--- src/rtl/i2c_tx_ctrl_pkg.sv ---
// i2c_pkg: shared definitions for the I2C byte-transmit controller.
//   state_t      - controller FSM states
//   Q0..Q3       - quarter-phase indices within one SCL period
//   CLK_DIV_DEF  - default clk cycles per SCL quarter-period
//   bit_rev8     - byte bit reversal (the data shift unit shifts LSB first)
package i2c_pkg;

  typedef enum logic [2:0] {
    S_IDLE,
    S_START,
    S_BIT,
    S_ACK,
    S_STOP
  } state_t;

  localparam logic [1:0] Q0 = 2'd0;
  localparam logic [1:0] Q1 = 2'd1;
  localparam logic [1:0] Q2 = 2'd2;
  localparam logic [1:0] Q3 = 2'd3;

  localparam int CLK_DIV_DEF = 4;

  function automatic logic [7:0] bit_rev8(input logic [7:0] d);
    logic [7:0] r;
    for (int i = 0; i < 8; i++) r[i] = d[7-i];
    return r;
  endfunction

endpackage

--- src/rtl/i2c_tx_ctrl_if.sv ---
// i2c_tx_ctrl_if: request/line bundle of the I2C byte-transmit controller.
//   req, din, sda_in       - transfer request, byte, sampled SDA level
//   go, data, dbit         - load strobe, reversed byte, shift strobe to data unit
//   sda_sel, sda_ctl, scl  - SDA source select, controller SDA level, SCL level
//   busy, done, ack_err    - status
// Modport slave is taken by the controller, master by whatever drives it.
interface i2c_tx_ctrl_if;
  logic       req;
  logic [7:0] din;
  logic       sda_in;
  logic       go;
  logic [7:0] data;
  logic       dbit;
  logic       sda_sel;
  logic       sda_ctl;
  logic       scl;
  logic       busy;
  logic       done;
  logic       ack_err;

  modport master (
    output req, din, sda_in,
    input  go, data, dbit, sda_sel, sda_ctl, scl, busy, done, ack_err
  );

  modport slave (
    input  req, din, sda_in,
    output go, data, dbit, sda_sel, sda_ctl, scl, busy, done, ack_err
  );
endinterface

--- src/rtl/i2c_tx_ctrl_qtick.sv ---
// i2c_qtick: quarter-period timebase for the I2C controller.
//   clk, rst - clock, asynchronous active-high reset
//   clr      - restart at quarter 0, count 0 (transfer accepted)
//   en       - count while a transfer is in progress
//   qtick    - high on the last clk of each quarter
//   q        - current quarter index (0..3), wraps with the SCL period
module i2c_qtick
  import i2c_pkg::*;
#(
  parameter int CLK_DIV = CLK_DIV_DEF
) (
  input  logic       clk,
  input  logic       rst,
  input  logic       clr,
  input  logic       en,
  output logic       qtick,
  output logic [1:0] q
);
  localparam int CW = $clog2(CLK_DIV);
  localparam logic [CW-1:0] LAST = CW'(CLK_DIV - 1);

  logic [CW-1:0] cnt;

  assign qtick = en && (cnt == LAST);

  always_ff @(posedge clk or posedge rst) begin
    if (rst) begin
      cnt <= '0;
      q   <= Q0;
    end else if (clr) begin
      cnt <= '0;
      q   <= Q0;
    end else if (en) begin
      if (cnt == LAST) begin
        cnt <= '0;
        q   <= q + 2'd1;
      end else begin
        cnt <= cnt + 1'b1;
      end
    end
  end
endmodule

--- src/rtl/i2c_tx_ctrl.sv ---
// i2c_tx_ctrl: I2C single-byte transmit controller (START, 8 data bits,
// ACK sample, STOP). The byte itself is shifted onto SDA by an external
// data unit; this block loads it (go/data), paces it (dbit) and drives
// SCL plus the control level of SDA.
//   clk, rst - clock, asynchronous active-high reset
//   bus      - i2c_tx_ctrl_if.slave (req/din/sda_in in; go/data/dbit,
//              sda_sel/sda_ctl/scl, busy/done/ack_err out)
// Every output is a register. The next state and next quarter are
// resolved first and the outputs are decoded from them, so the registered
// outputs line up with the state they belong to.
module i2c_tx_ctrl
  import i2c_pkg::*;
#(
  parameter int CLK_DIV = CLK_DIV_DEF
) (
  input logic          clk,
  input logic          rst,
  i2c_tx_ctrl_if.slave bus
);
  state_t     state, state_nx;
  logic [2:0] bitcnt, bitcnt_nx;
  logic       first_q;
  logic       accept, qtick, qend, first_nx;
  logic [1:0] q, q_nx;
  logic       go_nx, dbit_nx, sel_nx, ctl_nx, scl_nx, busy_nx, done_nx, ack_err_nx;
  logic [7:0] data_nx;

  i2c_qtick #(.CLK_DIV(CLK_DIV)) u_qtick (
    .clk  (clk),
    .rst  (rst),
    .clr  (accept),
    .en   (bus.busy),
    .qtick(qtick),
    .q    (q)
  );

  assign accept   = (state == S_IDLE) && bus.req;
  assign qend     = qtick && (q == Q3);
  // next clk opens a quarter: either a fresh transfer or a quarter rollover
  assign first_nx = accept || qtick;
  assign q_nx     = accept ? Q0 : (qtick ? q + 2'd1 : q);

  always_comb begin
    state_nx  = state;
    bitcnt_nx = bitcnt;
    unique case (state)
      S_IDLE:  if (bus.req) state_nx = S_START;
      S_START: if (qend) begin
        state_nx  = S_BIT;
        bitcnt_nx = 3'd0;
      end
      S_BIT:   if (qend) begin
        if (bitcnt == 3'd7) begin
          state_nx  = S_ACK;
          bitcnt_nx = 3'd0;
        end else begin
          bitcnt_nx = bitcnt + 3'd1;
        end
      end
      S_ACK:   if (qend) state_nx = S_STOP;
      S_STOP:  if (qend) state_nx = S_IDLE;
      default: state_nx = S_IDLE;
    endcase
  end

  always_comb begin
    scl_nx  = 1'b1;
    ctl_nx  = 1'b1;
    sel_nx  = 1'b0;
    busy_nx = 1'b1;
    go_nx   = 1'b0;
    dbit_nx = 1'b0;
    done_nx = 1'b0;
    unique case (state_nx)
      S_IDLE: begin
        busy_nx = 1'b0;
        done_nx = (state == S_STOP);
      end
      S_START: begin
        ctl_nx = 1'b0;
        scl_nx = (q_nx == Q0) || (q_nx == Q1);
        go_nx  = accept;
      end
      S_BIT: begin
        sel_nx  = 1'b1;
        ctl_nx  = 1'b0;
        scl_nx  = (q_nx == Q1) || (q_nx == Q2);
        dbit_nx = (q_nx == Q0) && first_nx;
      end
      S_ACK: begin
        scl_nx = (q_nx == Q1) || (q_nx == Q2);
      end
      S_STOP: begin
        // SCL rises first, SDA follows a quarter later: the STOP condition
        scl_nx = (q_nx != Q0);
        ctl_nx = (q_nx == Q2) || (q_nx == Q3);
      end
      default: ;
    endcase
  end

  always_comb begin
    data_nx    = accept ? bit_rev8(bus.din) : bus.data;
    ack_err_nx = bus.ack_err;
    if (accept) begin
      ack_err_nx = 1'b0;
    end else if ((state == S_ACK) && (q == Q2) && first_q) begin
      ack_err_nx = bus.sda_in;
    end
  end

  always_ff @(posedge clk or posedge rst) begin
    if (rst) begin
      state       <= S_IDLE;
      bitcnt      <= 3'd0;
      first_q     <= 1'b0;
      bus.go      <= 1'b0;
      bus.data    <= 8'd0;
      bus.dbit    <= 1'b0;
      bus.sda_sel <= 1'b0;
      bus.sda_ctl <= 1'b1;
      bus.scl     <= 1'b1;
      bus.busy    <= 1'b0;
      bus.done    <= 1'b0;
      bus.ack_err <= 1'b0;
    end else begin
      state       <= state_nx;
      bitcnt      <= bitcnt_nx;
      first_q     <= first_nx;
      bus.go      <= go_nx;
      bus.data    <= data_nx;
      bus.dbit    <= dbit_nx;
      bus.sda_sel <= sel_nx;
      bus.sda_ctl <= ctl_nx;
      bus.scl     <= scl_nx;
      bus.busy    <= busy_nx;
      bus.done    <= done_nx;
      bus.ack_err <= ack_err_nx;
    end
  end
endmodule
--- src/flat_wrapper.sv ---
// flat-port wrapper written by rule: the top's interface ports become plain ports
module i2c_tx_ctrl_flat import i2c_pkg::*;
#(
  parameter int CLK_DIV = CLK_DIV_DEF
)
  (clk, rst, bus_req, bus_din, bus_sda_in, bus_go, bus_data, bus_dbit, bus_sda_sel, bus_sda_ctl, bus_scl, bus_busy, bus_done, bus_ack_err);
  i2c_tx_ctrl_if bus_i ();
  input logic clk;
  input logic rst;
  input wire logic [$bits(bus_i.req)-1:0] bus_req;
  input wire logic [$bits(bus_i.din)-1:0] bus_din;
  input wire logic [$bits(bus_i.sda_in)-1:0] bus_sda_in;
  output wire logic [$bits(bus_i.go)-1:0] bus_go;
  output wire logic [$bits(bus_i.data)-1:0] bus_data;
  output wire logic [$bits(bus_i.dbit)-1:0] bus_dbit;
  output wire logic [$bits(bus_i.sda_sel)-1:0] bus_sda_sel;
  output wire logic [$bits(bus_i.sda_ctl)-1:0] bus_sda_ctl;
  output wire logic [$bits(bus_i.scl)-1:0] bus_scl;
  output wire logic [$bits(bus_i.busy)-1:0] bus_busy;
  output wire logic [$bits(bus_i.done)-1:0] bus_done;
  output wire logic [$bits(bus_i.ack_err)-1:0] bus_ack_err;
  assign bus_i.req = bus_req;
  assign bus_i.din = bus_din;
  assign bus_i.sda_in = bus_sda_in;
  assign bus_go = bus_i.go;
  assign bus_data = bus_i.data;
  assign bus_dbit = bus_i.dbit;
  assign bus_sda_sel = bus_i.sda_sel;
  assign bus_sda_ctl = bus_i.sda_ctl;
  assign bus_scl = bus_i.scl;
  assign bus_busy = bus_i.busy;
  assign bus_done = bus_i.done;
  assign bus_ack_err = bus_i.ack_err;
  i2c_tx_ctrl #(.CLK_DIV(CLK_DIV)) u_core (.clk(clk), .rst(rst), .bus(bus_i));
endmodule
--- config.mk ---
export PLATFORM = ihp-sg13g2
export DESIGN_NAME = i2c_tx_ctrl_flat
export DESIGN_NICKNAME = d
export VERILOG_FILES = /design/src/rtl/i2c_tx_ctrl_pkg.sv /design/src/rtl/i2c_tx_ctrl_if.sv /design/src/rtl/i2c_tx_ctrl_qtick.sv /design/src/rtl/i2c_tx_ctrl.sv /design/src/flat_wrapper.sv
export SDC_FILE = /design/constraint.sdc
export NUM_CORES = 1
export LEC_CHECK = 0
export BUFFER_PORTS_ARGS = -buffer_cell sg13g2_buf_2
export CAP_MARGIN = 5
export CELL_PAD_IN_SITES_DETAIL_PLACEMENT = 1
export CELL_PAD_IN_SITES_GLOBAL_PLACEMENT = 1
export CORE_UTILIZATION = 45
export CTS_CLUSTER_SIZE = 4
export DETAILED_ROUTE_END_ITERATION = 7
export PLACE_DENSITY_LB_ADDON = 0.05
export SYNTH_ARGS = -nofsm -noshare
export SYNTH_HDL_FRONTEND = slang
export SYNTH_SLANG_ARGS = --single-unit
export TNS_END_PERCENT = 10
--- constraint.sdc ---
create_clock -name clk -period 2.1 [get_ports clk]
set_input_delay 0.315 -clock clk [delete_from_list [all_inputs] [get_ports clk]]
set_output_delay 0.315 -clock clk [all_outputs]
set_load 0.05 [all_outputs]
Yosys cells after proc, flatten, opt, wreduce, memory -nomap -nowiden
Cells that the tools add are included.
Storage, ports and cells
  flip-flop bits (word level): 27
  bits of input ports: 12
  output and inout bits: 16
Cells by class
  add/subtract/negate cells: 3
  equality and inequality tests: 17
  mux-type cells: 28
  reductions and logical operators: 22
Operator list (number)
  $mux W3: 9
  $mux W2: 8
  $pmux W3 S5: 1
  $eq A3 B2 Y1 const B: 4
  $eq A2 B2 Y1 const B: 5
  $reduce_bool A2 Y1: 5
  $eq A3 B3 Y1 const B: 3
  $mux W1: 7
  $eq A3 B1 Y1 const B: 2
  $logic_and A1 B1 Y1: 6
  $logic_not A3 Y1: 2
  $pmux W3 S2: 1
  $add A2 B1 Y2 const B: 2
  $logic_or A1 B1 Y1: 4
  $ne A2 B1 Y1 const B: 2
  $reduce_or A2 Y1: 2
  $add A3 B1 Y3 const B: 1
  $pmux W1 S3: 1
  $reduce_and A3 Y1: 1
  $eq A2 B1 Y1 const B: 1
  $logic_not A2 Y1: 1
  $pmux W1 S2: 1
  $reduce_and A2 Y1: 1

Depth between registers and ports, before layout
Gate-level depths: netlist of run 1.
  depth after elaboration: 8
  gate-level depth with buffers: 7
  gate-level depth less buffers: 6

Hierarchy
Synthesis of run 1 repeated with hierarchy kept, for this count alone.
Second synthesis, totals
  cell total of the unflattened synthesis: 115
  area total of the unflattened synthesis: 2267.9 µm²
By module, submodules not included
  i2c_tx_ctrl: times used 1, cells each 99, area each 1948.6 µm², seq. area each 1126.7 µm²
  i2c_qtick: times used 1, cells each 16, area each 319.3 µm², seq. area each 196.0 µm²

Least setup slack after synthesis of run 1
Ideal clock, no wire load.
  path kind: register to register
  start: reg u_core.bus.busy (netlist name)
  end: reg u_core.bitcnt[2]
  arrival time: 1063 ps
  required time: 1972 ps
  path slack: 909 ps
  stages on the path, launching flop included: 8
  path buffers: 2
  cells stage by stage: dfrbpq_1 and4_1 buf_8 nand3_1 buf_4 nor4_2 a21oi_1 o21ai_1
Between the ends
  cells in the longest elaborated chain, start to end: 4
  elaborated cells between the ends (all ways): 5
  classes of those cells: eq/ne: 2; reduce/logical: 3
RTL lines
  $logic_and A1 B1 Y1 *: line i2c_tx_ctrl_qtick.sv:24  | assign qtick = en && (cnt == LAST);
  $logic_and A1 B1 Y1 *: line i2c_tx_ctrl.sv:38  | assign qend = qtick && (q == Q3);
  $ne A2 B1 Y1 (no source line)
  $reduce_and A3 Y1 (no source line) *
  to (signal assigned): line i2c_tx_ctrl.sv:128  | bitcnt <= bitcnt_nx;
  to (decl): line i2c_tx_ctrl.sv:21  | logic [2:0] bitcnt, bitcnt_nx;
Mark *: on every way between the ends. The rest lies on a longest branch, timed or not.
A chain may end at the register's enable or synchronous reset.

Final worst setup path of run 1
  start: reg u_core.bus.busy (netlist name)
  end: reg u_core.bitcnt[1]
Between the ends
  cells in the longest elaborated chain, start to end: 4
  elaborated cells between the ends (all ways): 5
  classes of those cells: eq/ne: 2; reduce/logical: 3
RTL lines (line)
  $logic_and A1 B1 Y1 *: i2c_tx_ctrl_qtick.sv:24
  $logic_and A1 B1 Y1 *: i2c_tx_ctrl.sv:38
  $ne A2 B1 Y1 (no source line)
  $reduce_and A3 Y1 (no source line) *
Marked as above.

==> results of run 1 <==
-- power by group --
part / internal [mW] / switching [mW]
logic: 0.00772 / 0.0112
registers: 0.670 / 0.000301
clock network: 0.0895 / 0.106
-- final cells by class --
type	count	share of cell area [%]
Clock inverter	1	0.204
Multi-Input combinational cell	86	33.7
Timing Repair Buffer	37	11.9
Sequential cell	27	49.7
Inverter	8	1.84
Clock buffer	5	2.72
-- worst max path at each step --
stage	start	end	slack [ns]	depth (start not counted)
detailed placement	u_core.bus.busy	u_core.bitcnt[1]	0.83	5
CTS	u_core.bus.busy	u_core.bitcnt[1]	0.81	5
floorplan	u_core.bus.busy	u_core.bitcnt[2]	0.91	7
finish	u_core.bus.busy	u_core.bitcnt[1]	0.79	5
global placement	u_core.bus.busy	u_core.bitcnt[2]	0.90	5
global route	u_core.bus.busy	u_core.bitcnt[1]	0.69	5
-- cell usage after synthesis, types with 2 or more instances --
cell	count
xnor2_1	2
xor2_1	2
a22oi_1	4
nand2_1	9
mux2_1	9
buf_8	2
nor2_1	13
nor2b_1	3
nor4_2	2
a21oi_1	10
o21ai_1	10
inv_1	7
and2_1	4
dfrbpq_1	27
buf_4	2
nand4_1	3
buf_2	2
nand3_1	8
nor3_1	3
-- through the flow --
step,util (%),power (mW),cells
6_report,54.4,0.884,164
5_1_grt,54.4,0.913,164
4_1_cts,54.4,0.893,164
3_5_place_dp,52.8,0.698,158
3_3_place_gp,52.8,0.697,158
2_1_floorplan,-,0.686,128
-- kinds of logic after synthesis --
kind of cell	after synthesis	share of synthesized area [%]
buffers and inverters	15	6.36
multiplexers	9	6.89
XOR/XNOR	4	2.45
AND/OR/NAND/NOR	47	17.8
flip-flops	27	55.8
AO/OA/AOI/OAI	26	10.6
-- worst max-delay path, stage by stage (launching register included) --
cell and delay [ns]:
dfrbpq_1 0.25, and4_1 0.28, nand3_1 0.32, nor4_2 0.15, a21oi_1 0.07, o21ai_1 0.11
-- state kept, by name (all words and copies together) (netlist names) --
signal,cells
u_core.bitcnt,3
u_core.bus.busy,1
u_core.bus.dbit,1
u_core.bus.ack_err,1
u_core.bus.data,8
u_core.state,3
u_core.bus.done,1
u_core.bus.sda_sel,1
u_core.bus.scl,1
u_core.bus.sda_ctl,1
u_core.first_q,1
u_core.u_qtick.q,2
u_core.bus.go,1
u_core.u_qtick.cnt,2
-- per-layer routing --
| metal | track usage, % | routed length [µm] | part of all wire (%) |
|---|---|---|---|
| Metal2 | 14.1 | 2370 | 55 |
| Metal3 | 8.79 | 1920 | 44 |
| Metal4 | 0 | 34 | 0.79 |
| Metal5 | 0 | 0 | 0 |
==> results.txt, run 1 <==
status: finished clean
CTS Root Cell: buf_4
area added between synthesis and finish: 12.4%
drc violations: 0
power density cells: 332 nW/µm²
detailed-placement wirelength estimate: 3320 µm
CP endpoint kind: register
CP Class: register to register
synth top area cells: dfrbpq_1 56%, mux2_1 6.9%, nor2_1 4.0%
sequential area share after synthesis: 55.8%
hold_sp: bus_din[2]
crit path max fanout: 7
FMAX: 762 MHz
Yosys top cell area share: 55.8%
post-synthesis area per instance: 18.5 µm²
Post-CTS Resized: 0
Worst-Skew Late Latency: 0.20 ns
Die H: 108 µm
drt pass-1 iters: 4
Final setup viols: 0
Cell Area, Synth: 2370 µm²
multi-input combinational cell area: 896 µm²
final weighted congestion in routability-driven placement: 0.454
hold endpoint: u_core.bus.data[5]
# rows: 18
initial core utilization: 48.4%
crit path time final: 1.31 ns
routed vias: 1036
r2r setup slk: 0.79 ns
class of the worst hold path: input pin to register
worst r2r src: u_core.bus.busy
CTS Buf Count: 5
setup ws final: 0.787 ns
clk slew on worst S/H paths: 0.05 ns
clock sink total: 27
RSZ-0062 raised after global routing: no
final period utilization: 62.5%
worst hold slack: 0.314 ns
CTS tree: built
total negative slack: 0 ns
Post-CTS Setup Inserts: 0
post-route ant nets: 0
flop and latch count out of synthesis: 27
IO Count: 28
Slew Limit Headroom: 87.5%
Slew Viols, Final: 0
number of H-tree levels: 2
vias per cell: 6.32
commonest cells after routing, fill and taps aside: 27 x buf_2, 27 x dfrbpq_1, 13 x nor2_1
final clock skew: 0.00645 ns
Final Hold Viols: 0
Arrival @ worst endpoint: 1.37 ns
Nets: 177
Post-Syn Nets: 140
Area after DPL: 2590 µm²
number of synthesis warnings: 1
Startpoint Class: register
die area: 11600 µm²
fillers: 336
pre-CTS setup slack: 0.830 ns
Seq. cell area: 1320 µm²
WL per Instance: 26.4 µm
Reg2Reg Depth: 5
WL final: 4320 µm
share of cells above drive strength 1: 21.3%
max-fanout violation count: 0
final instance area: 2660 µm²
drt initial violations: 42
RR Endpoint: u_core.bitcnt[1]
Post-Syn Instances: 128
area of the core: 4900 µm²
CTS Hold Bufs: 0
GRT Util Overall: 5.57%
Antenna Cells: 0
post-synth top area cell: dfrbpq_1
worst-case clock buffer depth: 2
leakage power: 137 nW
die width: 108 µm
library cells used by synthesis: 25
port bufs: 27
WP data required: 2.16 ns
Tap Count: 0
worst vdd ir: 1.43 mV
Least-Margin Pin Slew: 0.313 ns
grt ovf: 0
max cap viols: 0
initial antenna violation count: 0
top_reg_cell synth: dfrbpq_1
vias in the first global route: 1114
first-pass GRT wire length: 6930 µm
largest net degree at the start of global routing: 9
hold path depth: 2
Note: power is estimated with default switching activity, not from simulation.
==> inputs of run 2 (changes only) <==
- CORE_UTILIZATION: 45 -> 44
- clock period: 2.1 -> 1.3 ns (I/O delays scaled with it)
==> run 2 against run 1 <==
Worst hold slack got worse by 0.12 ns. Combinational power grew 67%. Register-to-register slack worse by 0.67 ns. Sequential cell count unchanged. Clock power is 62% higher. Cell area increased by 1.1%. Critical path depth unchanged. Sequential share of layout area fell by 0.54 points. Sequential power up 61%. Wire length up 5.0%. Clock-buffer cell count is the same. Critical endpoint is now u_core.bus.sda_ctl. Largest cell class unchanged. Largest power group unchanged.
==> results.txt, run 2 (same netlist as run 1, synthesis figures left out) <==
initial core utilization: 45.2% (-3.1 points)
final instance area: 2690 µm² (+1.1%)
fillers: 360 (+7.1%)
final clock skew: 0.00556 ns (-0.000888 ns)
routed vias: 1085 (+4.7%)
CTS Root Cell: buf_4
class of the worst hold path: input pin to register
die area: 11700 µm² (+1.5%)
Antenna Cells: 0 (unchanged)
Metal4 wire length: 88 µm (+160%)
number of H-tree levels: 2 (unchanged)
Startpoint Class: register
sequential share of power: 75.6% (about the same)
Nets: 181 (+2.3%)
first-pass GRT wire length: 7500 µm (+8.1%)
final weighted congestion in routability-driven placement: 0.510 (+12%)
vias per cell: 6.46 (+2.2%)
largest net degree at the start of global routing: 9 (unchanged)
detailed-placement wirelength estimate: 3540 µm (+6.6%)
WL Metal2: 2540 µm (+7.3%)
CTS Buf Count: 5 (unchanged)
worst vdd ir: 6.78 mV (+370%)
crit path time final: 1.18 ns (-0.128 ns)
GR Util Metal3: 8.03% (-0.76 points)
Post-CTS Resized: 0 (unchanged)
drc violations: 0 (unchanged)
r2r setup slk: 0.12 ns (-0.67 ns)
commonest cells after routing, fill and taps aside: 27 x buf_2, 27 x dfrbpq_1, 14 x buf_1, 13 x nor2_1
Logic pwr share: 2.2% (about the same)
share of cells above drive strength 1: 20.8% (-0.51 points)
status: finished clean
final period utilization: 91.1% (+29 points)
area of the core: 5240 µm² (+7.0%)
CP Class: register to register
crit path max fanout: 6 (-1)
Worst-Skew Late Latency: 0.20 ns (about the same)
worst-case clock buffer depth: 2 (unchanged)
Metal3 WL: 1910 µm (-0.42%)
clock sink total: 27 (unchanged)
sw frac: 13.4% (+0.12 points)
largest reg by FF count: u_core.bus.data
CP max stage delay: 0.24 ns (-0.08 ns)
WL per Instance: 27.0 µm (+2.5%)
max cap viols: 0 (unchanged)
GRT busiest layer: Metal2
# rows: 19 (+1)
CP endpoint kind: register
leakage power: 157 nW (+15%)
area added between synthesis and finish: 13.6%
Psw: 0.192 mW (+63%)
max-fanout violation count: 0 (unchanged)
largest registers: u_core.bus.data x8, u_core.bitcnt x3, u_core.state x3
GRT Util Overall: 5.69% (+0.12 points)
drt pass-1 iters: 4 (unchanged)
die width: 108 µm (+0.76%)
Final Hold Viols: 0 (unchanged)
port bufs: 27 (unchanged)
Least-Margin Pin Slew: 0.247 ns (-0.0655 ns)
grt ovf: 0 (unchanged)
WL final: 4540 µm (+5.0%)
WP data required: 1.34 ns (-0.82 ns)
drt initial violations: 59 (+40%)
Die H: 108 µm (+0.76%)
Clk network pwr share: 22.2% (about the same)
slowest CP cell: dfrbpq_1
Int Pwr: 1.24 mW (+62%)
Final setup viols: 0 (unchanged)
worst path cell trace: and4_1 > buf_1 > nand2_1 > a21o_1 > a221oi_1
Arrival @ worst endpoint: 1.23 ns (-0.14 ns)
IO Count: 28 (unchanged)
clk slew on worst S/H paths: 0.05 ns (about the same)
RSZ-0062 raised after global routing: no
Post-CTS Setup Inserts: 0 (unchanged)
FMAX: 844 MHz (+11%)
initial antenna violation count: 0 (unchanged)
vias in the first global route: 1119 (+0.45%)
Slew Viols, Final: 0 (unchanged)
Slew Limit Headroom: 90.1% (+2.6 points)
CTS Hold Bufs: 0 (unchanged)
total negative slack: 0 ns (unchanged)
post-route ant nets: 0 (unchanged)
Area after DPL: 2610 µm² (+1.1%)
Global Route Metal4 Usage: 0% (unchanged)
Metal2 GRT Util: 15.8% (+1.7 points)
Tap Count: 0 (unchanged)
power density cells: 531 nW/µm² (+60%)
CTS tree: built
Largest register FFs: 8 (unchanged)
==> run 2: cell count changes in the layout (fill, tap and decap cells not counted), sizes merged <==
| cell | delta |
|---|---|
| buf | +4 |
==> run 2: metrics by stage <==
stage | utilization (%) | setup WS, ns | cells | hold slack (ns) | total power [mW]
floorplan | - | 0.109 | 128 | 0.301 | 1.11
global placement | 49.9 | 0.137 | 162 | 0.308 | 1.13
detailed placement | 49.9 | 0.132 | 162 | 0.311 | 1.13
CTS | 51.4 | 0.105 | 168 | 0.187 | 1.44
global route | 51.4 | 0.00617 | 168 | 0.181 | 1.47
finish | 51.4 | 0.116 | 168 | 0.192 | 1.43
==> run 2: final timing paths <==
check,startpoint,endpoint,depth (start not counted)
worst max-delay path,u_core.bus.busy,u_core.bus.sda_ctl,5
worst min-delay path,bus_din[6],u_core.bus.data[1],2
worst max register to register,u_core.bus.busy,u_core.bus.sda_ctl,5
worst min register to register,u_core.bus.data[2],u_core.bus.data[2],1
max in group asynchronous,rst,u_core.bus.go,3
min in group asynchronous,rst,u_core.first_q,2
==> run 2: power by group through the flow <==
stage          combinational [mW]  sequential (mW)  clock (mW)
3_3_place_gp               0.0310             1.10           0
6_report                   0.0317             1.08       0.317
2_1_floorplan             0.00983             1.10           0
4_1_cts                    0.0322             1.08       0.329
5_1_grt                    0.0347             1.08       0.355
3_5_place_dp               0.0319             1.10           0
==> run 2: routing by layer <==
metal,share of wire [%],up-vias
Metal3,42,14
Metal5,0,-
Metal2,56,527
Metal4,1.9,0
Metal1,-,544
==> run 2: cell type report <==
cell class              count  area (µm²)  share of cell area (%)
clock buffers               5        72.6                    2.70
repair buffers             41         347                    12.9
multi-input cells          86         896                    33.3
inverters                   8        49.0                    1.82
flip-flops and latches     27        1320                    49.1
clock inverters             1        5.44                   0.202
==> run 2: critical path, delay by kind of cell (launching register included) <==
family                 cells  cell delay [ns]
and+or+nand+nor            2             0.34
AOI/OAI and AO/OA          2             0.29
DFF                        1             0.24
buffers and inverters      1             0.15
==> inputs of run 3 (changes only) <==
- CORE_UTILIZATION: 44 -> 45
- CTS_BUF_LIST: default -> sg13g2_buf_2
- clock period: 1.3 -> 1.5 ns (I/O delays scaled with it)
==> run 3 against run 2 <==
Clock skew is 0.0041 ns lower. Power decreased by 18%. First-iteration DRC count is 12% higher. Worst hold slack improved by 0.019 ns. Combinational power down 19%. Final cell count shrank 3.0%.
==> results.txt, run 3 (same netlist as run 1, synthesis figures left out) <==
drt initial violations: 66 (+12%)
sw frac: 13.4% (+0.042 points)
Logic pwr share: 2.2% (about the same)
Largest register FFs: 8 (unchanged)
Metal3 WL: 1880 µm (-1.6%)
crit path max fanout: 7 (+1)
final clock skew: 0.00145 ns (-0.00411 ns)
Seq. cell area: 1320 µm² (unchanged)
Non-Filler Instances: 163 (-3.0%)
slowest CP cell: nand3_1
worst-case clock buffer depth: 2 (unchanged)
clk slew on worst S/H paths: 0.07 ns (+0.02 ns)
CTS Hold Bufs: 0 (unchanged)
number of H-tree levels: 2 (unchanged)
drc violations: 0 (unchanged)
Slew Limit Headroom: 87.7% (-2.5 points)
port bufs: 27 (unchanged)
total negative slack: 0 ns (unchanged)
largest reg by FF count: u_core.bus.data
vias per cell: 6.35 (-1.7%)
worst r2r src: u_core.bus.busy
CTS Buf Count: 5 (unchanged)
Util after Layout: 53.7% (+2.3 points)
initial core utilization: 48.4% (+3.1 points)
CP Class: register to register
post-route ant nets: 0 (unchanged)
area of the core: 4900 µm² (-6.5%)
WL per Instance: 26.0 µm (-3.7%)
Worst-Skew Late Latency: 0.20 ns (about the same)
die width: 108 µm (-0.76%)
Reg2Reg Depth: 5 (unchanged)
RSZ-0062 raised after global routing: no
WP data required: 1.58 ns (+0.24 ns)
Antenna Cells: 0 (unchanged)
crit path to: u_core.bitcnt[2]
first-pass GRT wire length: 6920 µm (-7.7%)
placed cell count: 157 (-3.1%)
hold path depth: 2 (unchanged)
FMAX: 765 MHz (-9.4%)
# rows: 18 (-1)
final instance area: 2630 µm² (-2.4%)
Nets: 176 (-2.8%)
max cap viols: 0 (unchanged)
WL final: 4240 µm (-6.5%)
multi-input combinational cell area: 896 µm² (unchanged)
RR Endpoint: u_core.bitcnt[2]
class of the worst hold path: input pin to register
Clk network pwr share: 18.0% (-4.2 points)
fillers: 330 (-8.3%)
detailed-placement wirelength estimate: 3410 µm (-3.7%)
Critical Path Start: u_core.bus.busy
CP delay by family, top: simple AND/OR/NAND/NOR gates
largest registers: u_core.bus.data x8, u_core.bitcnt x3, u_core.state x3
final weighted congestion in routability-driven placement: 0.455 (-11%)
die area: 11600 µm² (-1.5%)
Slew Viols, Final: 0 (unchanged)
GRT Util Overall: 5.56% (-0.13 points)
grt ovf: 0 (unchanged)
Least-Margin Pin Slew: 0.309 ns (+0.0619 ns)
Metal4 wire length: 95 µm (+8.0%)
worst path cell trace: and4_1 > nand3_1 > nor4_2 > a21oi_1 > o21ai_1
clock sink total: 27 (unchanged)
power density cells: 444 nW/µm² (-16%)
Post-CTS Setup Inserts: 0 (unchanged)
leakage power: 138 nW (-12%)
Area after DPL: 2580 µm² (-1.4%)
Arrival @ worst endpoint: 1.39 ns (+0.16 ns)
drt pass-1 iters: 4 (unchanged)
r2r setup slk: 0.19 ns (+0.08 ns)
initial antenna violation count: 0 (unchanged)
CP max stage delay: 0.32 ns (+0.08 ns)
area added between synthesis and finish: 10.9%
sequential share of power: 79.8% (+4.2 points)
Psw: 0.157 mW (-18%)
status: finished clean
CP endpoint kind: register
Startpoint Class: register
final period utilization: 87.2% (-3.9 points)
crit path time final: 1.31 ns (+0.124 ns)
CTS tree: built
Die H: 108 µm (-0.76%)
share of cells above drive strength 1: 21.5% (+0.64 points)
Final Hold Viols: 0 (unchanged)
routed vias: 1035 (-4.6%)
Post-CTS Resized: 0 (unchanged)
WP depth: 5 (unchanged)
max-fanout violation count: 0 (unchanged)
worst path buffer plus inverter count: 0 (-1)
largest net degree at the start of global routing: 9 (unchanged)
Int Pwr: 1.01 mW (-18%)
hold_sp: bus_din[4]
Tap Count: 0 (unchanged)
Final setup viols: 0 (unchanged)
worst vdd ir: 3.40 mV (-50%)
WL Metal2: 2270 µm (-11%)
CTS Root Cell: buf_2
leading cell type in the layout, fill and taps excluded: buf_2
vias in the first global route: 1112 (-0.63%)
IO Count: 28 (unchanged)
commonest cells after routing, fill and taps aside: 32 x buf_2, 27 x dfrbpq_1, 13 x nor2_1, 10 x o21ai_1, 10 x a21oi_1
## run 3: cell types whose count changed in the layout (fill, tap and decap cells not counted)
cell	before	now
buf_1	14	9
buf_2	27	32
buf_4	5	0
## run 3: worst min-delay path by stage
stage                         endpoint  slack (ns)
floorplan             u_core.bitcnt[2]        0.30
global placement    u_core.bus.data[3]        0.31
detailed placement  u_core.bus.data[7]        0.31
CTS                 u_core.bus.data[3]        0.20
global route        u_core.bus.data[3]        0.18
finish              u_core.bus.data[3]        0.21
## run 3: final cells by class
cell class | instances | area share, %
clock buffer | 5 | 1.73
sequential | 27 | 50.3
timing repair buffer | 36 | 11.8
multi-input combinational | 86 | 34.1
clock inverter | 1 | 0.207
inverter | 8 | 1.86
## run 3: per-layer routing
layer   share of wire, %  global-route usage [%]
Metal2                53                    14.1
Metal3                44                    8.83
Metal4               2.2                       0
Metal5                 0                       0
## run 3: worst register-to-register path: cells and delay by family (launching register included)
family / cells / stage delay [ns]
compound gates: 2 / 0.14
flops: 1 / 0.26
simple gates: 3 / 0.78
## run 3: power by group through the flow
stage	clock network [mW]	logic, mW	registers, mW
after floorplan	0	0.00853	0.952
after global placement	0	0.0253	0.950
after detailed placement	0	0.0261	0.950
after CTS	0.220	0.0262	0.930
after global routing	0.245	0.0282	0.928
final	0.211	0.0257	0.931
## run 3: stage by stage
stage | hold slack (ns) | total power, mW | setup slack [ns]
final | 0.211 | 1.17 | 0.192
after global routing | 0.176 | 1.20 | 0.0749
after detailed placement | 0.309 | 0.976 | 0.225
after global placement | 0.309 | 0.976 | 0.287
after floorplan | 0.301 | 0.961 | 0.309
after CTS | 0.195 | 1.18 | 0.203
